### config.mk
export PLATFORM = ihp-sg13g2
export DESIGN_NAME = hr_uart_rx
export DESIGN_NICKNAME = d
export VERILOG_FILES = /design/src/rtl/hr_uart_pkg.sv /design/src/rtl/hr_uart_sync.sv /design/src/rtl/hr_uart_rx.sv
export SDC_FILE = /design/constraint.sdc
export NUM_CORES = 1
export LEC_CHECK = 0
export BUFFER_PORTS_ARGS = -buffer_cell sg13g2_buf_4
export CORE_MARGIN = 22
export CORE_UTILIZATION = 46
export CTS_CLUSTER_DIAMETER = 40
export DETAILED_ROUTE_END_ITERATION = 8
export PLACE_DENSITY = 0.65
export SYNTH_ARGS = -nofsm -noshare
export SYNTH_HDL_FRONTEND = slang
export SYNTH_SLANG_ARGS = --single-unit
export TNS_END_PERCENT = 50
### constraint.sdc
create_clock -name clk -period 1.9 [get_ports clk]
set_input_delay 0.285 -clock clk [delete_from_list [all_inputs] [get_ports clk]]
set_output_delay 0.285 -clock clk [all_outputs]
set_load 0.005 [all_outputs]
### src/rtl/hr_uart_pkg.sv
// rtl/hr_uart_pkg.sv - shared UART definitions: state encodings, divider helpers, error byte
package hr_uart_pkg;

  // One-hot FSM encodings, shared with the future TX block.
  typedef enum logic [5:0] {
    ST_IDLE   = 6'b000001,
    ST_START  = 6'b000010,
    ST_DATA   = 6'b000100,
    ST_PARITY = 6'b001000,
    ST_STOP   = 6'b010000,
    ST_DONE   = 6'b100000
  } state_e;

  localparam int CNT_W = 16;

  // Byte presented on a discarded frame: matches no header character or ASCII
  // digit, so the parser never re-latches a stale byte.
  localparam logic [7:0] ERR_BYTE = 8'h00;

  function automatic int baud_div(input int clk_freq, input int baud);
    return clk_freq / baud;
  endfunction

  function automatic int half_div(input int bdiv);
    return bdiv / 2;
  endfunction

endpackage

### src/rtl/hr_uart_sync.sv
// rtl/hr_uart_sync.sv - two-flop synchronizer with falling-edge detector
// Purpose: bring the asynchronous serial line into the clk domain and flag
//          high-to-low transitions of the synchronized line.
// Ports:
//   clk      in  system clock
//   rst_n    in  asynchronous active-low reset (all flops reset to 1 = idle line)
//   async_i  in  asynchronous input
//   sync_o   out synchronized level
//   fall_o   out one-cycle pulse on a synchronized falling edge
module hr_uart_sync (
  input  logic clk,
  input  logic rst_n,
  input  logic async_i,
  output logic sync_o,
  output logic fall_o
);

  logic s1_q, s2_q, hist_q;

  always_ff @(posedge clk or negedge rst_n) begin
    if (!rst_n) begin
      s1_q   <= 1'b1;
      s2_q   <= 1'b1;
      hist_q <= 1'b1;
    end else begin
      s1_q   <= async_i;
      s2_q   <= s1_q;
      hist_q <= s2_q;
    end
  end

  assign sync_o = s2_q;
  assign fall_o = hist_q & ~s2_q;

endmodule

### src/rtl/hr_uart_rx.sv
// rtl/hr_uart_rx.sv - oversampling UART byte receiver for the heart-rate frame parser
// Purpose: receive 8N1 bytes (8E1 when HR_UART_RX_PARITY_EN is defined), LSB first.
//          data_rx is written at the stop-sample edge; rx_int falls one clock later,
//          so the parser's falling-edge latch always sees settled data.
// Parameters: CLK_FREQ (Hz), BAUD (bit/s); BAUD_DIV = CLK_FREQ/BAUD, HALF = BAUD_DIV/2.
// Ports:
//   clk        in  system clock
//   rst_n      in  asynchronous active-low reset
//   rx         in  asynchronous serial input, idle high
//   data_rx    out last received byte (8'h00 on a discarded frame)
//   rx_int     out high while a validated frame is in progress
//   frame_err  out one-cycle pulse when a byte is discarded
module hr_uart_rx
  import hr_uart_pkg::*;
#(
  parameter int CLK_FREQ = 50_000_000,
  parameter int BAUD     = 9600
) (
  input  logic       clk,
  input  logic       rst_n,
  input  logic       rx,
  output logic [7:0] data_rx,
  output logic       rx_int,
  output logic       frame_err
);

  localparam int BAUD_DIV = baud_div(CLK_FREQ, BAUD);
  localparam int HALF     = half_div(BAUD_DIV);
  localparam logic [CNT_W-1:0] CNT_LAST = CNT_W'(BAUD_DIV - 1);
  localparam logic [CNT_W-1:0] CNT_MID  = CNT_W'(HALF - 1);

  logic line, fall;

  hr_uart_sync u_sync (
    .clk    (clk),
    .rst_n  (rst_n),
    .async_i(rx),
    .sync_o (line),
    .fall_o (fall)
  );

  state_e           state_q, state_d;
  logic [CNT_W-1:0] cnt_q, cnt_d;
  logic [2:0]       bit_idx_q, bit_idx_d;
  logic [7:0]       shreg_q, shreg_d;
  logic [7:0]       data_q, data_d;
  logic             rx_int_q, rx_int_d;
  logic             ferr_q, ferr_d;
  logic             tick, frame_ok;

  // One full bit period has elapsed since the previous sample point.
  assign tick = (cnt_q == CNT_LAST);

`ifdef HR_UART_RX_PARITY_EN
  logic par_q, par_d;
  // Even parity: data bits plus parity bit carry an even number of ones.
  assign frame_ok = line && ((^shreg_q) == par_q);
`else
  assign frame_ok = line;
`endif

  // State register
  always_ff @(posedge clk or negedge rst_n) begin
    if (!rst_n) state_q <= ST_IDLE;
    else        state_q <= state_d;
  end

  // Next-state logic
  always_comb begin
    state_d = state_q;
    case (state_q)
      ST_IDLE:  if (fall) state_d = ST_START;
      ST_START: if (cnt_q == CNT_MID) state_d = line ? ST_IDLE : ST_DATA;
      ST_DATA: begin
        if (tick && bit_idx_q == 3'd7) begin
`ifdef HR_UART_RX_PARITY_EN
          state_d = ST_PARITY;
`else
          state_d = ST_STOP;
`endif
        end
      end
`ifdef HR_UART_RX_PARITY_EN
      ST_PARITY: if (tick) state_d = ST_STOP;
`endif
      ST_STOP:  if (tick) state_d = ST_DONE;
      ST_DONE:  state_d = ST_IDLE;
      default:  state_d = ST_IDLE;
    endcase
  end

  // Output / datapath next-state logic
  always_comb begin
    // Counter restarts on every state entry and wraps after a full bit period.
    if (state_d != state_q || state_q == ST_IDLE || tick) cnt_d = '0;
    else                                                    cnt_d = cnt_q + 1'b1;
    bit_idx_d = bit_idx_q;
    shreg_d   = shreg_q;
    data_d    = data_q;
    rx_int_d  = rx_int_q;
    ferr_d    = 1'b0;
`ifdef HR_UART_RX_PARITY_EN
    par_d     = par_q;
`endif
    case (state_q)
      ST_START: begin
        if (cnt_q == CNT_MID && !line) begin
          rx_int_d  = 1'b1;
          bit_idx_d = 3'd0;
        end
      end
      ST_DATA: begin
        if (tick) begin
          shreg_d   = {line, shreg_q[7:1]};
          bit_idx_d = bit_idx_q + 3'd1;
        end
      end
`ifdef HR_UART_RX_PARITY_EN
      ST_PARITY: if (tick) par_d = line;
`endif
      ST_STOP: begin
        if (tick) begin
          if (frame_ok) begin
            data_d = shreg_q;
          end else begin
            data_d = ERR_BYTE;
            ferr_d = 1'b1;
          end
        end
      end
      ST_DONE: rx_int_d = 1'b0;
      default: ;
    endcase
  end

  always_ff @(posedge clk or negedge rst_n) begin
    if (!rst_n) begin
      cnt_q     <= '0;
      bit_idx_q <= 3'd0;
      shreg_q   <= 8'h00;
      data_q    <= 8'h00;
      rx_int_q  <= 1'b0;
      ferr_q    <= 1'b0;
`ifdef HR_UART_RX_PARITY_EN
      par_q     <= 1'b0;
`endif
    end else begin
      cnt_q     <= cnt_d;
      bit_idx_q <= bit_idx_d;
      shreg_q   <= shreg_d;
      data_q    <= data_d;
      rx_int_q  <= rx_int_d;
      ferr_q    <= ferr_d;
`ifdef HR_UART_RX_PARITY_EN
      par_q     <= par_d;
`endif
    end
  end

  assign data_rx   = data_q;
  assign rx_int    = rx_int_q;
  assign frame_err = ferr_q;

endmodule

==> impl_metrics.json, run 1 <==
{
  "fin_skew_ns": 0.00498,
  "syn_area_um2": 3800,
  "max_freq_mhz": 645,
  "relSlewSlack_pct": 88.0,
  "worstSetupStartpointType": "flip-flop",
  "synthesis.nets": 200,
  "hold_viol_final": 0,
  "fin_cells": 230,
  "cts_sinks": 45,
  "crit_path_frequent_cell": "nand4_1",
  "hp-class": "input pin to flip-flop",
  "grt_setup_unrepaired": "false",
  "die_y_um": 135,
  "drtAntennaViolNets": 0,
  "p_per_area_nw_per_um2": 413,
  "n_tap_cell": 0,
  "ys.flop_type": "dfrbpq_1",
  "syn2layout_area_growth_pct": 8.74,
  "drt-total-wl_mm": 5.43,
  "clk_pin_slew_ns": 0.05,
  "path_max_fanout": 7,
  "r2r-end": "cnt_q[7]",
  "cap_violations": 0,
  "syn_inst": 197,
  "synth_seq_cells": 45,
  "synth_xor_area_share_pct": 6.49,
  "die_w_um": 135,
  "worstPathCellList": "nand4_1 -> nor4_2 -> nand4_1 -> nand3b_1 -> buf_1 -> nor2_2",
  "clk_latency_ns": 0.23,
  "required_ns": 2.01,
  "drt_first_iter_violations": 90,
  "n_fill_cell": 434,
  "design.core.area_um2": 7890,
  "gp_congestion": 0.482,
  "rows": 23,
  "drive_above_1_share_pct": 15.2,
  "routed_via_density": 6.49,
  "crit_arrival_ns": 1.66,
  "antenna_found_initial": 0,
  "hpwlAfterDp_mm": 4.14,
  "p_leak_uw": 0.255,
  "grt_start_max_net_pins": 9,
  "worstReg2RegStart": "cnt_q[0]",
  "cts_tree": "built",
  "num_antenna_cells": 0,
  "synth_comb_area_leader": "simple AND/OR/NAND/NOR gates",
  "setup_viol": 0,
  "crit_slowest_cell": "nand4_1",
  "peakVddDrop_uv": 3080,
  "drc_errors": 0,
  "hold_depth": 2,
  "htree_levels": 3,
  "first_pass_iters": 4,
  "drv_slew": 0,
  "path_buf_inv": 1,
  "synth_compound_area_share_pct": 4.15,
  "yosys.area_share.simple_pct": 24.4,
  "cp-end-kind": "flip-flop",
  "grt_pass1_wl_mm": 9.14,
  "clk_path_buf_depth": 2,
  "root_buffer": "buf_4",
  "critPathMaxStageDelay_ns": 0.30,
  "yosysSeqAreaShare_pct": 58.0,
  "min_from": "rx",
  "cts_resized": 0,
  "post_cts.repair.setup_buffers": 0,
  "die_area_um2": 18200,
  "regToRegSetupSlack_ns": 0.35,
  "yosysWarnings": 1,
  "wl_per_cell_um": 23.6,
  "grt_remaining_overflow": 0,
  "synthDistinctLibCells": 28,
  "crit_family": "simple AND/OR/NAND/NOR gates",
  "ioPinCount": 13,
  "status": "finished, final reports clean",
  "port_buffers": 12,
  "muxShareOfSynthArea_pct": 3.34,
  "numCtsBuffers": 9,
  "initial_core_util_pct": 48.2,
  "drv_fanout": 0,
  "grt.total_usage_pct": 4.59,
  "setup_tns_ns": 0,
  "worstRegToRegCells": 6,
  "vias": 1493,
  "fin_crit_sh_pct": 81.6,
  "syn_avg_cell_area_um2": 19.3,
  "dp_cells": 218,
  "worst_pin_slew_ns": 0.301,
  "worstSetupPathType": "flip-flop to flip-flop",
  "layout.nets": 232,
  "period_needed_ns": 1.55,
  "grt_pass1_vias": 1531,
  "holdBufCountCts": 0,
  "post-route-util_pct": 52.4,
  "hold_end": "u_sync.s1_q"
}
==> worst register-to-register path, stage by stage, from the launching register on <==
cell and delay (ns):
dfrbpq_1 0.24, nand4_1 0.30, nor4_2 0.22, nand4_1 0.17, nand3b_1 0.18, buf_1 0.24
nor2_2 0.08
==> layer usage <==
metal / routed length [µm] / global-route usage (%)
Metal2: 2890 / 11.6
Metal3: 2420 / 7.31
Metal4: 123 / 0
Metal5: 0 / 0
==> cell families (layout without fill, tap and decap cells) <==
family | count (synthesis) | count (layout)
AND/OR/NAND/NOR | 98 | 98
flip-flops | 45 | 45
AO/OA/AOI/OAI | 17 | 17
XOR/XNOR | 17 | 17
buffers and inverters | 13 | 46
multiplexers | 7 | 7
==> layout make-up <==
type                       instances  area [µm²]  area share [%]
multi-input combinational        139        1460            35.3
clock inverter                     3        16.3           0.395
sequential                        45        2200            53.4
timing repair buffer              27         283            6.85
inverter                           7        38.1           0.922
clock buffer                       9         131            3.16
==> synthesized netlist by cell type (all sizes together) (2+ instances only) <==
| cell type | instances | area share [%] |
|---|---|---|
| inv | 7 | 1.0 |
| xor2 | 7 | 2.7 |
| nor3 | 8 | 1.9 |
| nand3 | 6 | 1.4 |
| nand4 | 8 | 2.3 |
| dfrbpq | 45 | 58 |
| nand2b | 2 | 0.48 |
| a22oi | 2 | 0.57 |
| mux2 | 7 | 3.3 |
| nor4 | 9 | 3.4 |
| xnor2 | 10 | 3.8 |
| nand2 | 31 | 5.9 |
| buf | 6 | 2.6 |
| or4 | 2 | 0.76 |
| o21ai | 13 | 3.1 |
| nor2 | 20 | 4.9 |
| nor2b | 3 | 0.72 |
| and3 | 2 | 0.67 |
| and2 | 4 | 0.96 |
| a21oi | 2 | 0.48 |
==> per-stage QoR <==
stage	hold WS [ns]	area (µm²)	setup WS [ns]	total power, µW
final	0.169	4130	0.349	1710
after global routing	0.141	4130	0.190	1750
after CTS	0.160	4130	0.348	1720
after detailed placement	0.188	3980	0.359	1340
after global placement	0.187	3980	0.399	1340
after floorplan	0.184	3800	0.669	1330
==> worst max path at each step <==
stage	from	to	slack [ns]	cells after the start
after floorplan	cnt_q[0]	cnt_q[14]	0.67	7
final	cnt_q[0]	cnt_q[7]	0.35	6
after global placement	cnt_q[0]	cnt_q[13]	0.40	6
after CTS	cnt_q[0]	cnt_q[7]	0.35	6
after detailed placement	cnt_q[0]	cnt_q[7]	0.36	6
after global routing	cnt_q[0]	cnt_q[13]	0.19	6
==> registers in the layout (all words and copies together) (netlist names) <==
register       cells
bit_idx_q          3
cnt_q             16
data_rx            8
frame_err          1
rx_int             1
shreg_q            8
state_q            5
u_sync.hist_q      1
u_sync.s1_q        1
u_sync.sync_o      1
==> cell usage in the layout (no fill, tap or decap), types with 9 or more instances in the layout <==
cell type	n
nor2_1	9
o21ai_1	13
buf_1	15
dfrbpq_1	45
inv_1	10
nor2_2	11
nand2_1	31
xnor2_1	10
buf_4	21
==> power by group <==
part	switching (µW)	internal, µW
logic	26.1	11.6
clock network	200	178
registers	4.67	1280
No activity file was read; power rests on OpenSTA's default activity.
==> run 2, diff against run 1 <==
- ABC_AREA: unset -> 1
- clock period: 1.9 -> 1.51 ns (I/O delays scaled with it)
==> impl_metrics.json, run 2 <==
{
  "synth.area.top_cells": "dfrbpq_1, nor2_1, inv_1",
  "peakVddDrop_uv": 3110,
  "syn_inst": 225,
  "clk_pin_slew_ns": 0.04,
  "post-route-util_pct": 55.2,
  "syn_avg_cell_area_um2": 16.7,
  "netlist.top_cell.by_area": "dfrbpq_1",
  "wl_per_cell_um": 20.4,
  "period_needed_ns": 1.42,
  "cts_tree": "built",
  "worstSetupStartpointType": "flip-flop",
  "grt.total_usage_pct": 4.67,
  "layout_commonest_cell": "dfrbpq_1",
  "htree_levels": 3,
  "syn_area_um2": 3760,
  "antenna_found_initial": 0,
  "numCtsBuffers": 9,
  "drv_fanout": 0,
  "syn2layout_area_growth_pct": 15.2,
  "path_max_fanout": 4,
  "die_area_um2": 18100,
  "max_freq_mhz": 702,
  "n_tap_cell": 0,
  "required_ns": 1.62,
  "layout.nets": 277,
  "worstSetupPathType": "flip-flop to flip-flop",
  "fin_skew_ns": 0.00834,
  "port_buffers": 12,
  "n_fill_cell": 433,
  "die_w_um": 134,
  "final_cell_area_um2": 4330,
  "drt-total-wl_mm": 5.61,
  "fin_crit_sh_pct": 94.3,
  "busiest_layer": "Metal2",
  "gp_congestion": 0.471,
  "yosysMostFrequentCell": "dfrbpq_1",
  "synthDistinctLibCells": 25,
  "cp-end-kind": "flip-flop",
  "largest_reg_flops": 16,
  "grt_pass1_wl_mm": 9.42,
  "ioPinCount": 13,
  "grt_start_max_net_pins": 9,
  "hp-class": "input pin to flip-flop",
  "synth_top_cells_by_count": "dfrbpq_1, nor2_1, inv_1",
  "grt_use_metal2_pct": 11.4,
  "yosysWarnings": 1,
  "vias": 1617,
  "crit_arrival_ns": 1.53,
  "p_leak_uw": 0.239,
  "num_antenna_cells": 0,
  "root_buffer": "buf_4",
  "rows": 23,
  "dpl_worst_slack_ns": 0.100,
  "cap_violations": 0,
  "hpwlAfterDp_mm": 4.15,
  "initial_core_util_pct": 47.9,
  "clk_path_buf_depth": 2,
  "yosysSeqAreaShare_pct": 58.7,
  "ys.flop_type": "dfrbpq_1",
  "drc_errors": 0,
  "clk_latency_ns": 0.23,
  "setup_tns_ns": 0,
  "regMostFlops": "cnt_q",
  "relSlewSlack_pct": 91.1,
  "p_per_area_nw_per_um2": 508,
  "drtAntennaViolNets": 0,
  "grt_remaining_overflow": 0,
  "worst_pin_slew_ns": 0.224,
  "synth_seq_cells": 45,
  "routed_via_density": 5.88,
  "grt_util_metal4_pct": 0,
  "hold_viol_final": 0,
  "status": "finished, final reports clean",
  "drive_above_1_share_pct": 17.5,
  "synthesis.nets": 228,
  "setup_viol": 0,
  "first_pass_iters": 4,
  "use_metal3_pct": 7.74,
  "die_y_um": 134,
  "holdBufCountCts": 0,
  "grt_pass1_vias": 1690,
  "setup_ws_ns": 0.0860,
  "final_cell_mix": "dfrbpq_1, inv_1, nor2_1",
  "drt_first_iter_violations": 57,
  "drv_slew": 0,
  "dpl_cell_area_um2": 4060,
  "design.core.area_um2": 7850,
  "synth_top_area_share_pct": 58.7,
  "cts_sinks": 45
}
-- run 2: changes by cell type after synthesis, moves of 4 or more --
cell / previous run / this run
a21oi_1: 2 / 14
inv_1: 7 / 31
nand2_1: 31 / 22
nand3_1: 6 / 10
nor2_1: 9 / 32
nor2_2: 11 / 2
nor3_1: 8 / 18
nor3_2: 0 / 5
o21ai_1: 13 / 9
xnor2_1: 10 / 2
xor2_1: 7 / 0
-- run 2: critical path, cell delays in order (launching register included) --
cell and delay, ns:
dfrbpq_1 0.22, nand2_2 0.09, nor3_2 0.11, nand4_1 0.17
nor3_2 0.14, nand4_1 0.11, buf_2 0.11, nor3_2 0.16
buf_1 0.11, o21ai_1 0.05, nor2b_1 0.05
-- run 2: worst paths after layout --
path / start / endpoint / slack (ns) / cells after the start
hold reg to reg: u_sync.s1_q / u_sync.sync_o / 0.20 / 0
setup / recovery: cnt_q[1] / cnt_q[14] / 0.09 / 10
hold / removal: rx / u_sync.s1_q / 0.12 / 2
min in group asynchronous: rst_n / data_rx[6] / 0.20 / 1
max in group asynchronous: rst_n / cnt_q[3] / 0.88 / 3
setup reg to reg: cnt_q[1] / cnt_q[14] / 0.09 / 10
-- run 2: metrics by stage --
step	instances	total power, µW	hold slack, ns
after detailed placement	254	1740	0.184
final	275	2200	0.121
after CTS	266	2210	0.113
after global routing	275	2260	0.102
after floorplan	225	1700	0.184
after global placement	254	1740	0.185
-- run 2: what timing repair did --
action | 4_1_cts | 5_1_grt
gates resized for setup | 0 | 11
endpoints found under the setup margin | 0 | 17
setup buffers | 0 | 9
-- run 2: layout make-up --
cell class                      count  area (µm²)  area share (%)
Timing Repair Buffer               41         406            9.39
Multi-Input combinational cell    143        1370            31.6
Clock inverter                      3        16.3           0.377
Sequential cell                    45        2210            51.1
Clock buffer                        9         131            3.02
Inverter                           34         196            4.53
-- run 2: power by group --
part	internal [µW]	switching (µW)
sequential	1630	11.1
combinational	31.0	51.5
clock	225	253
total	1880	316
-- run 2: routing by layer --
layer   routed length, µm  up-vias  share of wire, %
Metal1                  -      877                 -
Metal2               2860      719                51
Metal3               2640       21                47
Metal4                107        0               1.9
Metal5                  0        -                 0
-- run 2: logic make-up (layout without fill, tap and decap cells) --
| group | Yosys count | after routing | synth area share (%) |
|---|---|---|---|
| compound gates | 24 | 24 | 5.84 |
| xor+xnor | 2 | 2 | 0.773 |
| buf+inv | 37 | 87 | 5.94 |
| flops | 45 | 45 | 58.7 |
| mux | 5 | 5 | 2.42 |
| simple gates | 112 | 112 | 26.3 |
==> run 3, diff against run 2 <==
- CORE_UTILIZATION: 46 -> 30
- PLACE_DENSITY: 0.65 -> unset
==> impl_metrics.json, run 3 (synthesis gave the netlist of run 2 again) <==
{
  "status": "finished, final reports clean",
  "required_ns": 1.62,
  "hpwlAfterDp_mm": 4.63,
  "drv_fanout": 0,
  "htree_levels": 3,
  "cp-end-kind": "flip-flop",
  "p_leak_uw": 0.507,
  "hold_viol_final": 0,
  "holdBufCountCts": 0,
  "die_w_um": 156,
  "design.core.area_um2": 12200,
  "regMostFlops": "cnt_q",
  "port_buffers": 12,
  "regToRegSetupSlack_ns": 0.05,
  "drt-total-wl_mm": 6.18,
  "clk_latency_ns": 0.22,
  "hold_end": "u_sync.s1_q",
  "gp_congestion": 0.453,
  "setup_tns_ns": 0,
  "drt_first_iter_violations": 68,
  "die_y_um": 156,
  "n_tap_cell": 0,
  "grt_start_max_net_pins": 9,
  "first_pass_iters": 4,
  "startpoint": "cnt_q[0]",
  "dp_cells": 258,
  "hold_depth": 2,
  "initial_core_util_pct": 30.8,
  "cts_sinks": 45,
  "totalPowerFinal_uw": 2210,
  "peakVddDrop_uv": 3130,
  "vias": 1676,
  "clk_pin_slew_ns": 0.04,
  "relSlewSlack_pct": 89.9,
  "use_metal3_pct": 5.56,
  "p_per_area_nw_per_um2": 507,
  "grt_setup_unrepaired": "true",
  "drive_above_1_share_pct": 16.1,
  "layout_commonest_cell": "dfrbpq_1",
  "min_from": "rx",
  "wl_per_cell_um": 22.1,
  "largest_reg_flops": 16,
  "worstSetupStartpointType": "flip-flop",
  "syn2layout_area_growth_pct": 16.0,
  "cts_tree": "built",
  "ioPinCount": 13,
  "layout.nets": 282,
  "fin_skew_ns": 0.00342,
  "busiest_layer": "Metal2",
  "r2r-end": "cnt_q[15]",
  "grt_util_metal4_pct": 0,
  "period_needed_ns": 1.46,
  "worstRegToRegCells": 11,
  "drtAntennaViolNets": 0,
  "worstReg2RegStart": "cnt_q[0]",
  "max_freq_mhz": 683,
  "path_max_fanout": 5,
  "antenna_found_initial": 0,
  "hold_ws_ns": 0.118,
  "fin_cells": 280,
  "hp-class": "input pin to flip-flop",
  "fin_crit_sh_pct": 96.9,
  "num_antenna_cells": 0,
  "worstSetupPathType": "flip-flop to flip-flop",
  "die_area_um2": 24300,
  "grt_pass1_vias": 1704,
  "crit_arrival_ns": 1.57,
  "grt.total_usage_pct": 3.65,
  "root_buffer": "buf_4",
  "drc_errors": 0,
  "rows": 29,
  "setup_viol": 0,
  "routed_via_density": 5.99,
  "grt_pass1_wl_mm": 10.0,
  "grt_remaining_overflow": 0,
  "grt_use_metal2_pct": 9.52,
  "worst_pin_slew_ns": 0.255,
  "clk_path_buf_depth": 2,
  "cap_violations": 0,
  "numCtsBuffers": 9,
  "drv_slew": 0,
  "final_cell_mix": "dfrbpq_1, inv_1, nor2_1"
}
run 3: power breakdown:
part           switching, µW  internal (µW)  total, µW
clock network            254            225        480
logic                   56.5           31.9       88.4
registers               12.0           1630       1640
run 3: area by class of cell:
class,count,area (µm²)
Clock buffer,9,131
Clock inverter,3,16.3
Fill cell,784,7850
Inverter,34,196
Multi-Input combinational cell,143,1360
Sequential cell,45,2210
Timing Repair Buffer,46,441
run 3: what timing repair did:
item / CTS / global route
setup buffers: 0 / 10
gates resized for setup: 0 / 8
setup endpoints to repair: 0 / 14
run 3: worst max path at each step:
stage                     cells after the start   endpoint
final                                        11  cnt_q[15]
after global routing                         10  cnt_q[14]
after CTS                                     9  cnt_q[15]
after detailed placement                      9  cnt_q[15]
after global placement                        9  cnt_q[15]
after floorplan                              11  cnt_q[11]
run 3: layer usage:
metal / wire length (µm) / vias to the layer above
Metal1: - / 888
Metal4: 181 / 0
Metal5: 0 / -
Metal3: 2650 / 25
Metal2: 3350 / 763
run 3: through the flow:
| step | worst slack (ns) | util, % | instance area (µm²) |
|---|---|---|---|
| after CTS | 0.0575 | 34.7 | 4240 |
| after global placement | 0.119 | 33.5 | 4090 |
| after detailed placement | 0.0810 | 33.5 | 4090 |
| after global routing | -0.0434 | 35.7 | 4360 |
| after floorplan | 0.137 | - | 3760 |
| final | 0.0467 | 35.7 | 4360 |
run 3: worst max-delay path, cell delays in order (launching register included):
cell	delay [ns]
dfrbpq_2	0.22
nand2_2	0.08
nor3_2	0.14
nand4_1	0.18
nor3_2	0.14
nand4_1	0.10
buf_2	0.11
nor3_2	0.14
buf_1	0.10
nand3_1	0.06
nand2_1	0.05
nor2b_2	0.03
